`src/rtl/bumpy_hit_detect_if.sv`:
```
// Pixel-scan / collision-result bundle between the video pipeline and bumpy_hit_detect.
// The master drives the scan and drawing requests; the slave returns the committed result.
interface bumpy_hit_detect_if;
  logic               startOfFrame;
  logic [10:0]        pixelX;
  logic [10:0]        pixelY;
  logic signed [10:0] topLeftX;
  logic signed [10:0] topLeftY;
  logic               bumpyDR;
  logic               brickDR;
  logic               jumpBrickDR;
  logic               borderDR;
  logic               EndGame;
  logic               collision;
  logic               jumpCollision;
  logic [3:0]         HitEdgeCode;

  modport master (
    output startOfFrame, pixelX, pixelY, topLeftX, topLeftY,
           bumpyDR, brickDR, jumpBrickDR, borderDR, EndGame,
    input  collision, jumpCollision, HitEdgeCode
  );

  modport slave (
    input  startOfFrame, pixelX, pixelY, topLeftX, topLeftY,
           bumpyDR, brickDR, jumpBrickDR, borderDR, EndGame,
    output collision, jumpCollision, HitEdgeCode
  );
endinterface

```
`src/rtl/bumpy_hit_detect.sv`:
```
// Per-frame collision classifier: counts Bumpy/brick overlaps and touched sprite edges,
// then commits a stable result at each frame start for the motion stage.
module bumpy_hit_detect #(
  parameter int OBJECT_SIZE    = 32,
  parameter int EDGE_W         = 4,
  parameter int MIN_HIT_PIXELS = 2,
  parameter int CNT_BITS       = 8
) (
  input  logic               clk,
  input  logic               reset,
  bumpy_hit_detect_if.slave  hit_if
);

  typedef enum logic {WAIT_FRAME = 1'b0, ACCUM = 1'b1} state_e;

  localparam logic [10:0]         SIZE_LIM = 11'(OBJECT_SIZE);
  localparam logic [10:0]         EDGE_LO  = 11'(OBJECT_SIZE - EDGE_W);
  localparam logic [10:0]         EDGE_HI  = 11'(EDGE_W);
  localparam logic [CNT_BITS-1:0] CNT_MAX  = '1;
  localparam logic [CNT_BITS-1:0] MIN_HIT  = CNT_BITS'(MIN_HIT_PIXELS);

  state_e state_q, state_d;

  logic signed [11:0] off_x_d, off_y_d, off_x_q, off_y_q;
  logic bumpy_q, solid_q, jump_q, sof_d1_q, sof_d2_q;
  logic hit_s_q, hit_j_q;
  logic in_range;
  logic [3:0] e_d, e_q;

  logic [CNT_BITS-1:0] cnt_s_q, cnt_s_d, cnt_j_q, cnt_j_d;
  logic [3:0] edge_acc_q, edge_acc_d;
  logic commit;

  logic collision_q, jump_collision_q;
  logic [3:0] hit_edge_q;

  // topLeft may be negative when Bumpy is partly off-screen, so offsets are 12-bit signed
  assign off_x_d = {1'b0, hit_if.pixelX} - {hit_if.topLeftX[10], hit_if.topLeftX};
  assign off_y_d = {1'b0, hit_if.pixelY} - {hit_if.topLeftY[10], hit_if.topLeftY};

  always_comb begin
    in_range = !off_x_q[11] && !off_y_q[11] &&
               (off_x_q[10:0] < SIZE_LIM) && (off_y_q[10:0] < SIZE_LIM);
    e_d      = '0;
    if (in_range) begin
      e_d[0] = off_y_q[10:0] >= EDGE_LO;
      e_d[1] = off_x_q[10:0] >= EDGE_LO;
      e_d[2] = off_y_q[10:0] <  EDGE_HI;
      e_d[3] = off_x_q[10:0] <  EDGE_HI;
    end
  end

  always_ff @(posedge clk) begin
    if (reset) begin
      off_x_q  <= '0;
      off_y_q  <= '0;
      sof_d1_q <= 1'b0;
      sof_d2_q <= 1'b0;
      e_q      <= '0;
      bumpy_q  <= 1'b0;
      solid_q  <= 1'b0;
      jump_q   <= 1'b0;
      hit_s_q  <= 1'b0;
      hit_j_q  <= 1'b0;
    end else begin
      off_x_q  <= off_x_d;
      off_y_q  <= off_y_d;
      sof_d1_q <= hit_if.startOfFrame;
      sof_d2_q <= sof_d1_q;
      e_q      <= e_d;
      if (hit_if.EndGame) begin
        bumpy_q <= 1'b0;
        solid_q <= 1'b0;
        jump_q  <= 1'b0;
        hit_s_q <= 1'b0;
        hit_j_q <= 1'b0;
      end else begin
        bumpy_q <= hit_if.bumpyDR;
        solid_q <= hit_if.brickDR | hit_if.borderDR;
        jump_q  <= hit_if.jumpBrickDR;
        hit_s_q <= bumpy_q & solid_q;
        hit_j_q <= bumpy_q & jump_q;
      end
    end
  end

  // The sof_d2 cycle's own pixel opens the new frame, hence reload rather than clear
  always_comb begin
    cnt_s_d    = cnt_s_q;
    cnt_j_d    = cnt_j_q;
    edge_acc_d = edge_acc_q;
    if (hit_if.EndGame) begin
      cnt_s_d    = '0;
      cnt_j_d    = '0;
      edge_acc_d = '0;
    end else if (sof_d2_q) begin
      cnt_s_d    = CNT_BITS'(hit_s_q);
      cnt_j_d    = CNT_BITS'(hit_j_q);
      edge_acc_d = (hit_s_q | hit_j_q) ? e_q : 4'b0000;
    end else begin
      if (hit_s_q && (cnt_s_q != CNT_MAX)) cnt_s_d = cnt_s_q + 1'b1;
      if (hit_j_q && (cnt_j_q != CNT_MAX)) cnt_j_d = cnt_j_q + 1'b1;
      if (hit_s_q | hit_j_q) edge_acc_d = edge_acc_q | e_q;
    end
  end

  always_ff @(posedge clk) begin
    if (reset) state_q <= WAIT_FRAME;
    else       state_q <= state_d;
  end

  always_comb begin
    state_d = state_q;
    if (hit_if.EndGame)  state_d = WAIT_FRAME;
    else if (sof_d2_q)   state_d = ACCUM;
  end

  always_comb begin
    commit = (state_q == ACCUM) && sof_d2_q && !hit_if.EndGame;
  end

  always_ff @(posedge clk) begin
    if (reset || hit_if.EndGame) begin
      cnt_s_q          <= '0;
      cnt_j_q          <= '0;
      edge_acc_q       <= '0;
      collision_q      <= 1'b0;
      jump_collision_q <= 1'b0;
      hit_edge_q       <= '0;
    end else begin
      cnt_s_q    <= cnt_s_d;
      cnt_j_q    <= cnt_j_d;
      edge_acc_q <= edge_acc_d;
      if (commit) begin
        collision_q      <= cnt_s_q >= MIN_HIT;
        jump_collision_q <= cnt_j_q >= MIN_HIT;
        hit_edge_q       <= ((cnt_s_q >= MIN_HIT) || (cnt_j_q >= MIN_HIT)) ? edge_acc_q : 4'b0000;
      end
    end
  end

  assign hit_if.collision     = collision_q;
  assign hit_if.jumpCollision = jump_collision_q;
  assign hit_if.HitEdgeCode   = hit_edge_q;

endmodule

```
`src/flat_wrapper.sv`:
```
// flat-port wrapper written by rule: the top's interface ports become plain ports
module bumpy_hit_detect_flat 
#(
  parameter int OBJECT_SIZE    = 32,
  parameter int EDGE_W         = 4,
  parameter int MIN_HIT_PIXELS = 2,
  parameter int CNT_BITS       = 8
)
  (clk, reset, hit_if_startOfFrame, hit_if_pixelX, hit_if_pixelY, hit_if_topLeftX, hit_if_topLeftY, hit_if_bumpyDR, hit_if_brickDR, hit_if_jumpBrickDR, hit_if_borderDR, hit_if_EndGame, hit_if_collision, hit_if_jumpCollision, hit_if_HitEdgeCode);
  bumpy_hit_detect_if hit_if_i ();
  input  logic clk;
  input  logic reset;
  input wire logic [$bits(hit_if_i.startOfFrame)-1:0] hit_if_startOfFrame;
  input wire logic [$bits(hit_if_i.pixelX)-1:0] hit_if_pixelX;
  input wire logic [$bits(hit_if_i.pixelY)-1:0] hit_if_pixelY;
  input wire logic [$bits(hit_if_i.topLeftX)-1:0] hit_if_topLeftX;
  input wire logic [$bits(hit_if_i.topLeftY)-1:0] hit_if_topLeftY;
  input wire logic [$bits(hit_if_i.bumpyDR)-1:0] hit_if_bumpyDR;
  input wire logic [$bits(hit_if_i.brickDR)-1:0] hit_if_brickDR;
  input wire logic [$bits(hit_if_i.jumpBrickDR)-1:0] hit_if_jumpBrickDR;
  input wire logic [$bits(hit_if_i.borderDR)-1:0] hit_if_borderDR;
  input wire logic [$bits(hit_if_i.EndGame)-1:0] hit_if_EndGame;
  output wire logic [$bits(hit_if_i.collision)-1:0] hit_if_collision;
  output wire logic [$bits(hit_if_i.jumpCollision)-1:0] hit_if_jumpCollision;
  output wire logic [$bits(hit_if_i.HitEdgeCode)-1:0] hit_if_HitEdgeCode;
  assign hit_if_i.startOfFrame = hit_if_startOfFrame;
  assign hit_if_i.pixelX = hit_if_pixelX;
  assign hit_if_i.pixelY = hit_if_pixelY;
  assign hit_if_i.topLeftX = hit_if_topLeftX;
  assign hit_if_i.topLeftY = hit_if_topLeftY;
  assign hit_if_i.bumpyDR = hit_if_bumpyDR;
  assign hit_if_i.brickDR = hit_if_brickDR;
  assign hit_if_i.jumpBrickDR = hit_if_jumpBrickDR;
  assign hit_if_i.borderDR = hit_if_borderDR;
  assign hit_if_i.EndGame = hit_if_EndGame;
  assign hit_if_collision = hit_if_i.collision;
  assign hit_if_jumpCollision = hit_if_i.jumpCollision;
  assign hit_if_HitEdgeCode = hit_if_i.HitEdgeCode;
  bumpy_hit_detect #(.OBJECT_SIZE(OBJECT_SIZE), .EDGE_W(EDGE_W), .MIN_HIT_PIXELS(MIN_HIT_PIXELS), .CNT_BITS(CNT_BITS)) u_core (.clk(clk), .reset(reset), .hit_if(hit_if_i));
endmodule
```
`config.mk`:
```
export PLATFORM = ihp-sg13g2
export DESIGN_NAME = bumpy_hit_detect_flat
export DESIGN_NICKNAME = d
export VERILOG_FILES = /design/src/rtl/bumpy_hit_detect_if.sv /design/src/rtl/bumpy_hit_detect.sv /design/src/flat_wrapper.sv
export SDC_FILE = /design/constraint.sdc
export NUM_CORES = 1
export LEC_CHECK = 0
export ABC_CLOCK_PERIOD_IN_PS = 1100
export BUFFER_PORTS_ARGS = -buffer_cell sg13g2_buf_2
export CORE_ASPECT_RATIO = 2
export CORE_MARGIN = 24
export CORE_UTILIZATION = 40
export CTS_CLUSTER_DIAMETER = 60
export DETAILED_ROUTE_END_ITERATION = 8
export GPL_TIMING_DRIVEN = 1
export SLEW_MARGIN = 0
export SYNTH_ARGS = -nofsm -noshare
export SYNTH_HDL_FRONTEND = slang
export SYNTH_SLANG_ARGS = --single-unit
export TNS_END_PERCENT = 1
```
`constraint.sdc`:
```
create_clock -name clk -period 1.1 [get_ports clk]
set_input_delay 0.055 -clock clk [delete_from_list [all_inputs] [get_ports clk]]
set_output_delay 0.055 -clock clk [all_outputs]
set_load 0.005 [all_outputs]
```
# [Word level (Yosys, flattened, before mapping)]
# Index checks and enable logic that the tools add are counted.
[classes] n_lt_le_gt_ge=8 n_eq_ne=2 n_mux=8 n_bitwise=6 n_addsub=4 n_reduce_logical=19
[ops] op="$sub 11x12->12" count=2
[ops] op="$ge 11x5->1 const B" count=2
[ops] op="$lt 11x3->1 const B" count=2
[ops] op="$lt 11x6->1 const B" count=2
[ops] op="$add 8x1->8 const B" count=2
[ops] op="$ge 8x2->1 const B" count=2
[ops] op="$mux 4" count=4
[ops] op="$ne 8x8->1 const B" count=2
[ops] op="$logic_and 1x1->1" count=7
[ops] op="$reduce_bool 2->1" count=3
[ops] op="$reduce_or 2->1" count=3
[ops] op="$mux 1" count=4
[ops] op="$or 4x4->4" count=1
[ops] op="$logic_not 1->1" count=3
[ops] op="$reduce_or 3->1" count=1
[ops] op="$and 1x1->1" count=2
[ops] op="$logic_or 1x1->1" count=2
[ops] op="$or 1x1->1" count=2
[ops] op="$not 1->1" count=1
[totals] regBits=62 inputBits=52

# [Logic depth before layout (Yosys ltp)]
# Gate-level depths: netlist of the first run.
[depth] ltp_word=6 mapped_depth=7

# [Least setup slack after synthesis of the first run]
# OpenSTA, ideal clock, no wires.
[synth_path] path_kind="in2reg" from="in hit_if_topLeftY[0]" to="reg u_core.off_y_q[11]" setup_time_ns=0.126 required_time_ns=0.974 path_slack_ns=-0.114 n_path_buf=0 arrival_ns=1.088 path_stages=7 path_cell_list="nor2b_2 > a21oi_2 > or3_1 > a221oi_1 > a221oi_1 > or4_1 > a21oi_1"
[synth_between] elab_chain_cells=1
[synth_lines] element="start, declared" line_no="flat_wrapper.sv:17" rtl="input wire logic [$bits(hit_if_i.topLeftY)-1:0] hit_if_topLeftY;"
[synth_lines] element="$sub 11x12->12" line_no="bumpy_hit_detect.sv:39" rtl="assign off_y_d = {1'b0, hit_if.pixelY} - {hit_if.topLeftY[10], hit_if.topLeftY};"
[synth_lines] element="end signal, assigned" line_no="bumpy_hit_detect.sv:67" rtl="off_y_q <= off_y_d;"
[synth_lines] element="end, declared" line_no="bumpy_hit_detect.sv:24" rtl="logic signed [11:0] off_x_d, off_y_d, off_x_q, off_y_q;"
# Every way passes these cells.
# A chain may end at the register's enable or synchronous reset.

# [Worst setup path after layout of the first run]
[layout_path] from="reg u_core.cnt_j_q[4]" to="reg u_core.cnt_j_q[3]"
[layout_between] elab_chain_cells=2
[layout_lines] element="start, declared" line_no="bumpy_hit_detect.sv:30" rtl="logic [CNT_BITS-1:0] cnt_s_q, cnt_s_d, cnt_j_q, cnt_j_d;"
[layout_lines] element="start signal, assigned" line_no="bumpy_hit_detect.sv:132" rtl="cnt_j_q <= cnt_j_d;"
[layout_lines] element="$ne 8x8->1" line_no="bumpy_hit_detect.sv:102" rtl="if (hit_j_q && (cnt_j_q != CNT_MAX)) cnt_j_d = cnt_j_q + 1'b1;"
[layout_lines] element="$logic_and 1x1->1" line_no="bumpy_hit_detect.sv:102"
# Every way passes these cells.

==> results of run 1 <==
==> report_power, final <==
group | internal (mW) | total, mW | switching, mW
combinational | 0.236 | 0.485 | 0.248
clock | 2.19 | 2.97 | 0.781
sequential | 2.97 | 2.99 | 0.0226
==> area by class of cell <==
class	instances	area share, %
clock inverters	6	0.4009
tie cells	58	5.167
flip-flops and latches	58	34.94
multi-input cells	279	34.32
clock buffers	17	9.198
inverters	23	1.559
repair buffers	135	14.41
==> per-layer routing <==
layer,wire length (um),GRT usage [%],vias to the layer above
Metal1,-,-,1667
Metal2,7733,17.91,1263
Metal3,3643,6.424,30
Metal4,102,0,0
Metal5,0,0,-
==> flip-flops by register name (all words and copies together) (netlist names), 4 cells and up <==
| signal | count |
|---|---|
| u_core.off_x_q | 10 |
| u_core.off_y_q | 10 |
| u_core.cnt_j_q | 8 |
| u_core.cnt_s_q | 8 |
| u_core.e_q | 4 |
| u_core.edge_acc_q | 4 |
| u_core.hit_if.HitEdgeCode | 4 |
==> cell families (layout without fill, tap and decap cells) <==
kind of cell           Yosys count  count (layout)  share of synthesized area, %
AND/OR/NAND/NOR                183             183                         28.30
flip-flops                      58              58                         49.36
AO/OA/AOI/OAI                   64              64                         11.31
XOR/XNOR                        32              32                         8.069
buffers and inverters           28             181                         2.837
other                            1              58                        0.1261
==> synth_stat cells (5+ instances only) <==
cell type,number,area [sq um]
a221oi_1,7,101.6
a21oi_1,24,217.7
xnor2_1,25,362.9
and3_1,6,76.20
nand2_1,29,210.5
nor3_1,8,72.58
inv_1,22,119.8
nor4_1,8,87.09
dfrbpq_1,58,2841
nor2b_1,13,117.9
or3_1,5,63.50
and2_1,10,90.72
nand3_1,17,154.2
buf_1,5,36.29
a22oi_1,9,97.64
xor2_1,7,101.6
nor2_1,52,377.4
o21ai_1,20,181.4
nand2b_1,18,163.3
==> per-stage QoR <==
stage               utilization, %  worst slack, ps
floorplan                        -           -114.0
global placement             50.72           -191.8
detailed placement           50.72           -234.2
CTS                          57.35           -13.53
global route                 57.98           -69.20
finish                       57.98            13.92
==> what timing repair did <==
action	CTS	global route
cloned	0	0
setup buffers	1	4
gates resized for setup	1	13
setup endpoints to repair	7	15
pin swaps	2	5
hold buffers	8	0
endpoints found under the hold margin	7	0
==> path summary, 6_finish.rpt <==
| path | end | slack (ps) | cells past startpoint |
|---|---|---|---|
| hold / removal | u_core.off_x_q[11] | 40 | 3 |
| hold reg to reg | u_core.e_q[2] | 260 | 1 |
| setup / recovery | u_core.cnt_j_q[3] | 10 | 9 |
| setup reg to reg | u_core.cnt_j_q[3] | 10 | 9 |
==> critical path, delay by kind of cell, from the launching register on <==
family,cells,cell delay [ps]
AND/OR/NAND/NOR,5,400
buffers and inverters,2,200
flip-flops,1,180
XOR/XNOR,1,110
AO/OA/AOI/OAI,1,70
==> impl_metrics.yaml, run 1 <==
detailed_routing:
  viasPerCell: 5.139
  detail_route.wirelength_um: 11480
  vias: 2960
  detail_route.first_pass.iterations: 4
  wl_per_cell_um: 19.93
  drc_violation_total_after_the_first_tritonroute_iteration: 142
  drc_errors: 0
  ant_nets: 0
critical_path:
  critical_path_start_end_classification: "flip-flop to flip-flop"
  worst_setup_path_start_kind: "flip-flop"
  r2r_start: "u_core.cnt_j_q[4]"
  critical_path_peak_fanout: 4
  cp_arrival_ps: 1250
  crit_path_top_delay_cell: "dfrbpq_1"
  worst-endpoint-required_ps: 1260
  worstPathCellList: "buf_2 > nand3_1 > nor2_2 > a21oi_2 > nand3_1 > buf_4 > nor2_2 > xnor2_1 > nor2_1"
  worstSetupStartpoint: "u_core.cnt_j_q[4]"
  max_stage_delay_ps: 180
  setup.worst_path.end_class: "flip-flop"
layout:
  layout.cells.most_common_list: "buf_2, buf_1, tiehi"
  register_area_sq_um: 2847
  area_of_combinational_cells_with_multiple_inputs_sq_um: 2796
  fillerInstances: 785
  area_delta_synth_final_pct: 41.51
  design_area_sq_um: 8147
  stdcell_count: 576
  drive_gt1_share_pct: 16.84
  nNetsFinal: 624
  antennaDiodeCount: 0
global_routing:
  grt_pass1_wl_um: 18400
  global_route_total_usage_across_every_layer_pct: 5.754
  maximum_number_of_pins_on_one_net_before_global_route_repair: 17
  number_of_antenna_violations_at_the_first_check_in_global_routing: 0
  grt_remaining_overflow: 0
  grt_pass1_vias: 2899
sta:
  setup_viol: 0
  clock-skew-final_ps: 4.967
  min_period_over_period_pct: 98.73
  slew_headroom_pct: 87.98
  layout_min_cycle_time_ps: 1086
  maxSlewViolCount: 0
  grt_setup_unrepaired: "yes"
  hold_violations: 0
  drv_fanout: 1
  least_margin_pin_slew_ps: 301.5
  maxClockFrequency_mhz: 920.7
  setup_total_negative_slack_ps: 0
  fin_hold_ws_ps: 43.53
yosys:
  synth_sequential_area_ratio_pct: 49.36
  gate_count_post_synth: 366
  most_instantiated_flip_flop_cell_in_the_synthesis_netlist: "dfrbpq_1"
  netlist-cell-type-count: 31
  synth_area_sq_um: 5757
  synth.ff_latch_count: 58
  ys_warn_count: 1
  average_cell_area_after_synthesis_sq_um: 15.73
floorplan:
  ios: 58
  floorplan.initialDensity_pct: 40.97
  design.die.area_sq_um: 28910
  floorplan.tapcells: 0
  die_h_um: 217.7
  num_rows: 44
  die_x_um: 132.8
  core_region_area_sq_um: 14050
placement:
  detailed_place.area_sq_um: 7127
  hpwlAfterDp_um: 9254
  placed_instances: 540
  io_buffers: 57
  place_congestion: 0.5388
power_and_ir_drop:
  power.total_mw: 6.446
  peakVddDrop_uv: 7679
  p_leak_nw: 417.5
  pwr_density_cell_nw_per_um2: 791.3
flow_run:
  drv.max_cap_violation_count: 0
status:
  violations: "fanout limit"
  outcome: "complete, but fails checks"
clock_network:
  cts.reportedPaths.clkPinSlew_ps: 30
  clkSinkCount: 58
  cts_tree: "done"
  cts_max_path_buffers: 2
  total_cts_buffers: 17
  clock_tree.htree_level_count: 4
  worst_skew_pair.late_latency_ps: 290
  cts_root_buf: "buf_8"
hold_path:
  worstHoldStart: "hit_if_topLeftX[10]"
  hold_path_class: "input pin to flip-flop"
Power figures use the tool's default switching activity.
==> inputs of run 2 (changes only) <==
Settings changed: CORE_MARGIN 24 to 17.
==> run 2 against run 1 <==
  * Clock power about the same
  * The flow still finishes with violations (fanout limit)
  * Critical path type is now input pin to flip-flop
  * Clock skew up 1.6 ps
  * Combinational power about the same
  * Via count down 2.6%
  * Global-route usage is 0.79 points higher
==> impl_metrics.yaml, run 2 (synthesized netlist as in run 1, its figures left out) <==
global_routing:
  grt_pass1_vias: 2819
  grt_pass1_wl_um: 17390
  number_of_antenna_violations_at_the_first_check_in_global_routing: 0
  grt_remaining_overflow: 0
  global_route_total_usage_across_every_layer_pct: 6.542
  maximum_number_of_pins_on_one_net_before_global_route_repair: 17
floorplan:
  core_region_area_sq_um: 14050
  ios: 58
  floorplan.tapcells: 0
  floorplan.initialDensity_pct: 40.97
  design.die.area_sq_um: 24200
  die_h_um: 203.7
  die_x_um: 118.8
  num_rows: 44
detailed_routing:
  drc_errors: 0
  drc_violation_total_after_the_first_tritonroute_iteration: 186
  vias: 2883
  route.layer.metal2.wl_um: 7318
  ant_nets: 0
  wl_per_cell_um: 18.44
  highest-signal-layer: "Metal4"
  wl_metal4_um: 164
  detail_route.first_pass.iterations: 4
  wl_metal3_um: 3175
  detail_route.wirelength_um: 10660
  viasPerCell: 4.988
sta:
  slew_headroom_pct: 88.04
  layout_min_cycle_time_ps: 1038
  fin_hold_ws_ps: 27.80
  hold_violations: 0
  min_period_over_period_pct: 94.33
  drv_fanout: 1
  clock-skew-final_ps: 6.533
  setup_viol: 0
  maxClockFrequency_mhz: 963.8
  least_margin_pin_slew_ps: 299.9
  maxSlewViolCount: 0
  grt_setup_unrepaired: "yes"
critical_path:
  setup.worst_path.end_class: "flip-flop"
  reg2regPathDepth: 6
  worst-endpoint-required_ps: 1260
  r2r_start: "u_core.cnt_j_q[5]"
  r2r_setup_slack_ps: 70
  worstSetupStartpoint: "hit_if_topLeftY[0]"
  critical_path_start_end_classification: "input pin to flip-flop"
  cp_arrival_ps: 1200
  worst_reg2reg_endpoint: "u_core.hit_if.HitEdgeCode[1]"
  critical_path_peak_fanout: 4
  worst_setup_path_start_kind: "input pin"
power_and_ir_drop:
  pwr-share-comb_pct: 7.6
  seq_power_share_pct: 46.6
  pwr_density_cell_nw_per_um2: 787.8
  peakVddDrop_uv: 20700
  cellInternalPower_mw: 5.394
  switching_share_pct: 15.92
  p_leak_nw: 411.4
  power.share.clock_pct: 45.8
  power_switching_mw: 1.022
layout:
  commonest_non_fill_non_tap_cell_in_the_layout: "buf_1"
  drive_gt1_share_pct: 15.05
  fillerInstances: 799
  utilization_pct: 57.97
  layout.cells.most_common_list: "buf_1, buf_2, dfrbpq_1, tiehi, nor2_1"
  stdcell_count: 578
  area_delta_synth_final_pct: 41.47
  nNetsFinal: 626
  reg.largest.list: "u_core.off_x_q: 10 flops, u_core.off_y_q: 10 flops"
  design_area_sq_um: 8145
  antennaDiodeCount: 0
placement:
  detailed_place.area_sq_um: 7183
  io_buffers: 57
  placed_instances: 546
  hpwlAfterDp_um: 8973
  place_congestion: 0.5454
status:
  violations: "fanout limit"
  outcome: "complete, but fails checks"
hold_path:
  hold_path_class: "input pin to flip-flop"
  min_delay_path_depth: 3
  timing.hold.worst_endpoint: "u_core.hit_if.jumpCollision"
  worstHoldStart: "reset"
clock_network:
  cts.reportedPaths.clkPinSlew_ps: 30
  cts_tree: "done"
  cts_max_path_buffers: 2
  cts_root_buf: "buf_8"
  total_cts_buffers: 17
  worst_skew_pair.late_latency_ps: 290
  clkSinkCount: 58
  clock_tree.htree_level_count: 4
flow_run:
  drv.max_cap_violation_count: 0
[run 2: cell count changes in the layout (fill, tap and decap cells not counted), sizes merged]
cell and change:
buf +2
[run 2: worst max path at each step]
stage | endpoint | slack (ps) | depth (start not counted)
5_1_grt | u_core.off_y_q[11] | -30 | 9
4_1_cts | u_core.cnt_s_q[4] | 30 | 8
3_3_place_gp | u_core.off_y_q[11] | -190 | 8
2_1_floorplan | u_core.off_y_q[11] | -110 | 7
3_5_place_dp | u_core.off_y_q[11] | -230 | 8
6_report | u_core.off_y_q[11] | 60 | 8
[run 2: area by class of cell]
cell class,count,area (sq um),share of cell area [%]
clock buffers,17,749.3,9.200
clock inverters,6,32.66,0.4010
inverters,23,127.0,1.559
multi-input cells,279,2780,34.13
flip-flops and latches,58,2841,34.89
tie cells,58,420.9,5.168
repair buffers,137,1194,14.66
[run 2: critical path: stages]
cell and delay (ps):
buf_2 50, nor2b_2 110, a21oi_2 70, or3_1 180, a221oi_1 260, a221oi_1 210, or4_1 200, a21oi_1 70
[run 2: power by group through the flow]
stage	clock network [mW]	registers, mW	logic (mW)
5_1_grt	3.08	3.00	0.544
2_1_floorplan	0	3.01	0.280
4_1_cts	2.98	2.99	0.484
3_3_place_gp	0	3.01	0.454
3_5_place_dp	0	3.01	0.465
6_report	2.94	2.99	0.485
[run 2: stage by stage]
| stage | worst slack (ps) | power, mW | setup TNS [ps] |
|---|---|---|---|
| floorplan | -114.0 | 3.287 | -215.5 |
| global route | -28.44 | 6.617 | -146.3 |
| CTS | 26.55 | 6.459 | 0 |
| finish | 62.42 | 6.416 | 0 |
| global placement | -185.9 | 3.467 | -1002 |
| detailed placement | -229.3 | 3.479 | -1539 |
[run 2: per-layer routing]
metal   GRT usage, %  up-vias
Metal5             0        -
Metal4             0        0
Metal3         7.288       41
Metal1             -     1667
Metal2         20.33     1175
[run 2: repair_timing]
item,4_1_cts,5_1_grt
pin swaps,0,2
endpoints found under the hold margin,6,0
setup buffers,0,1
hold buffers,8,0
setup endpoints to repair,4,7
resized for setup,2,2
==> inputs of run 3 (changes only) <==
Settings changed: CORE_UTILIZATION 40 to 35.
==> run 3 against run 2 <==
  * The run still ends with fanout limit unresolved
  * Clock skew is essentially flat
  * Via count grew 2.5%
  * Count of clock-buffer cells in the layout is the same
  * Hold slack gained 19 ps
  * Die area grew 11%
  * Fmax shrank 3.1%
  * Clock power is essentially flat
  * Highest routed layer unchanged
==> impl_metrics.yaml, run 3 (synthesized netlist as in run 1, its figures left out) <==
clock_network:
  cts_tree: "done"
  clkSinkCount: 58
  cts.reportedPaths.clkPinSlew_ps: 30
  clock_tree.htree_level_count: 4
  cts_root_buf: "buf_8"
  worst_skew_pair.late_latency_ps: 290
  cts_max_path_buffers: 2
  total_cts_buffers: 17
sta:
  least_margin_pin_slew_ps: 327.2
  setup_total_negative_slack_ps: 0
  clock-skew-final_ps: 6.899
  min_period_over_period_pct: 97.35
  hold_violations: 0
  slew_headroom_pct: 86.95
  grt_setup_unrepaired: "yes"
  drv_fanout: 1
  setup_viol: 0
  maxSlewViolCount: 0
  maxClockFrequency_mhz: 933.8
  layout_min_cycle_time_ps: 1071
critical_path:
  cp_arrival_ps: 1230
  critical_path_peak_fanout: 3
  setup.worst_path.end_class: "flip-flop"
  worst-endpoint-required_ps: 1260
  critical_path_start_end_classification: "flip-flop to flip-flop"
  worst_setup_path_start_kind: "flip-flop"
global_routing:
  grt_pass1_wl_um: 18220
  grt_remaining_overflow: 0
  global_route_total_usage_across_every_layer_pct: 6.118
  number_of_antenna_violations_at_the_first_check_in_global_routing: 0
  grt_pass1_vias: 2950
  maximum_number_of_pins_on_one_net_before_global_route_repair: 17
layout:
  nNetsFinal: 622
  fillerInstances: 957
  area_delta_synth_final_pct: 41.32
  reg.largest.list: "u_core.off_x_q: 10 flops, u_core.off_y_q: 10 flops"
  drive_gt1_share_pct: 16.90
  commonest_non_fill_non_tap_cell_in_the_layout: "buf_2"
  antennaDiodeCount: 0
  layout.cells.most_common_list: "buf_2, buf_1, tiehi"
status:
  outcome: "complete, but fails checks"
  violations: "fanout limit"
floorplan:
  die_x_um: 124.7
  num_rows: 47
  core_region_area_sq_um: 16030
  floorplan.tapcells: 0
  die_h_um: 215.4
  floorplan.initialDensity_pct: 35.91
  design.die.area_sq_um: 26860
  ios: 58
placement:
  hpwlAfterDp_um: 9136
  io_buffers: 57
  place_congestion: 0.5857
detailed_routing:
  viasPerCell: 5.148
  vias: 2955
  drc_violation_total_after_the_first_tritonroute_iteration: 135
  ant_nets: 0
  wl_metal3_um: 3894
  route.layer.metal2.wl_um: 6930
  detail_route.first_pass.iterations: 4
  detail_route.wirelength_um: 11100
  drc_errors: 0
  wl_metal4_um: 270
  wl_per_cell_um: 19.33
power_and_ir_drop:
  p_leak_nw: 536.6
  pwr_density_cell_nw_per_um2: 789.6
  power.total_mw: 6.424
  peakVddDrop_uv: 17280
hold_path:
  hold_path_class: "input pin to flip-flop"
flow_run:
  drv.max_cap_violation_count: 0
-- run 3: routing by layer --
metal | track usage, % | vias to the layer above | part of all wire, %
Metal2 | 18.13 | 1239 | 62
Metal3 | 7.772 | 54 | 35
Metal5 | 0 | - | 0
Metal4 | 0 | 0 | 2.4
Metal1 | - | 1662 | -
-- run 3: report_power, final --
group	internal, mW	switching [mW]	total [mW]
combinational	0.236	0.251	0.487
clock	2.19	0.756	2.94
sequential	2.97	0.0228	2.99
total	5.39	1.03	6.42
-- run 3: what timing repair did --
| action | in CTS | in global routing |
|---|---|---|
| endpoints found under the setup margin | 5 | 19 |
| pin swaps | 1 | 9 |
| hold endpoints to repair | 5 | 0 |
| hold buffers | 7 | 0 |
| gates resized for setup | 2 | 13 |
| setup buffers | 0 | 3 |
-- run 3: cell type report --
| cell class | count | area, sq um | share of cell area (%) |
|---|---|---|---|
| clock buffers | 17 | 749.3 | 9.211 |
| clock inverters | 6 | 32.66 | 0.4014 |
| inverters | 23 | 127.0 | 1.561 |
| multi-input cells | 279 | 2812 | 34.57 |
| flip-flops and latches | 58 | 2843 | 34.95 |
| tie cells | 58 | 420.9 | 5.174 |
| repair buffers | 133 | 1150 | 14.14 |
-- run 3: metrics by stage --
stage	hold slack, ps	std cells	area [sq um]	utilization (%)	setup slack, ps
floorplan	141.5	423	6171	-	-114.0
CTS	31.48	572	8056	50.25	1.266
global placement	208.3	542	7141	44.55	-168.5
finish	47.14	574	8136	50.75	29.10
global route	46.01	574	8136	50.75	-66.31
detailed placement	207.3	542	7141	44.55	-210.0
-- run 3: worst paths after layout --
check,startpoint,to,slack [ps],cells past startpoint
min,hit_if_topLeftX[10],u_core.off_x_q[11],50,3
min reg2reg,u_core.off_y_q[2],u_core.e_q[2],260,1
max,u_core.cnt_s_q[5],u_core.cnt_s_q[2],30,9
max reg2reg,u_core.cnt_s_q[5],u_core.cnt_s_q[2],30,9
-- run 3: critical path, cell delays in order (launching register included) --
cell and delay (ps):
dfrbpq_1 180, buf_2 80, nand3_1 120, nor2_1 120, a21oi_2 80, nand3_1 60
buf_4 110, buf_1 70, xnor2_1 60, nor2_1 60
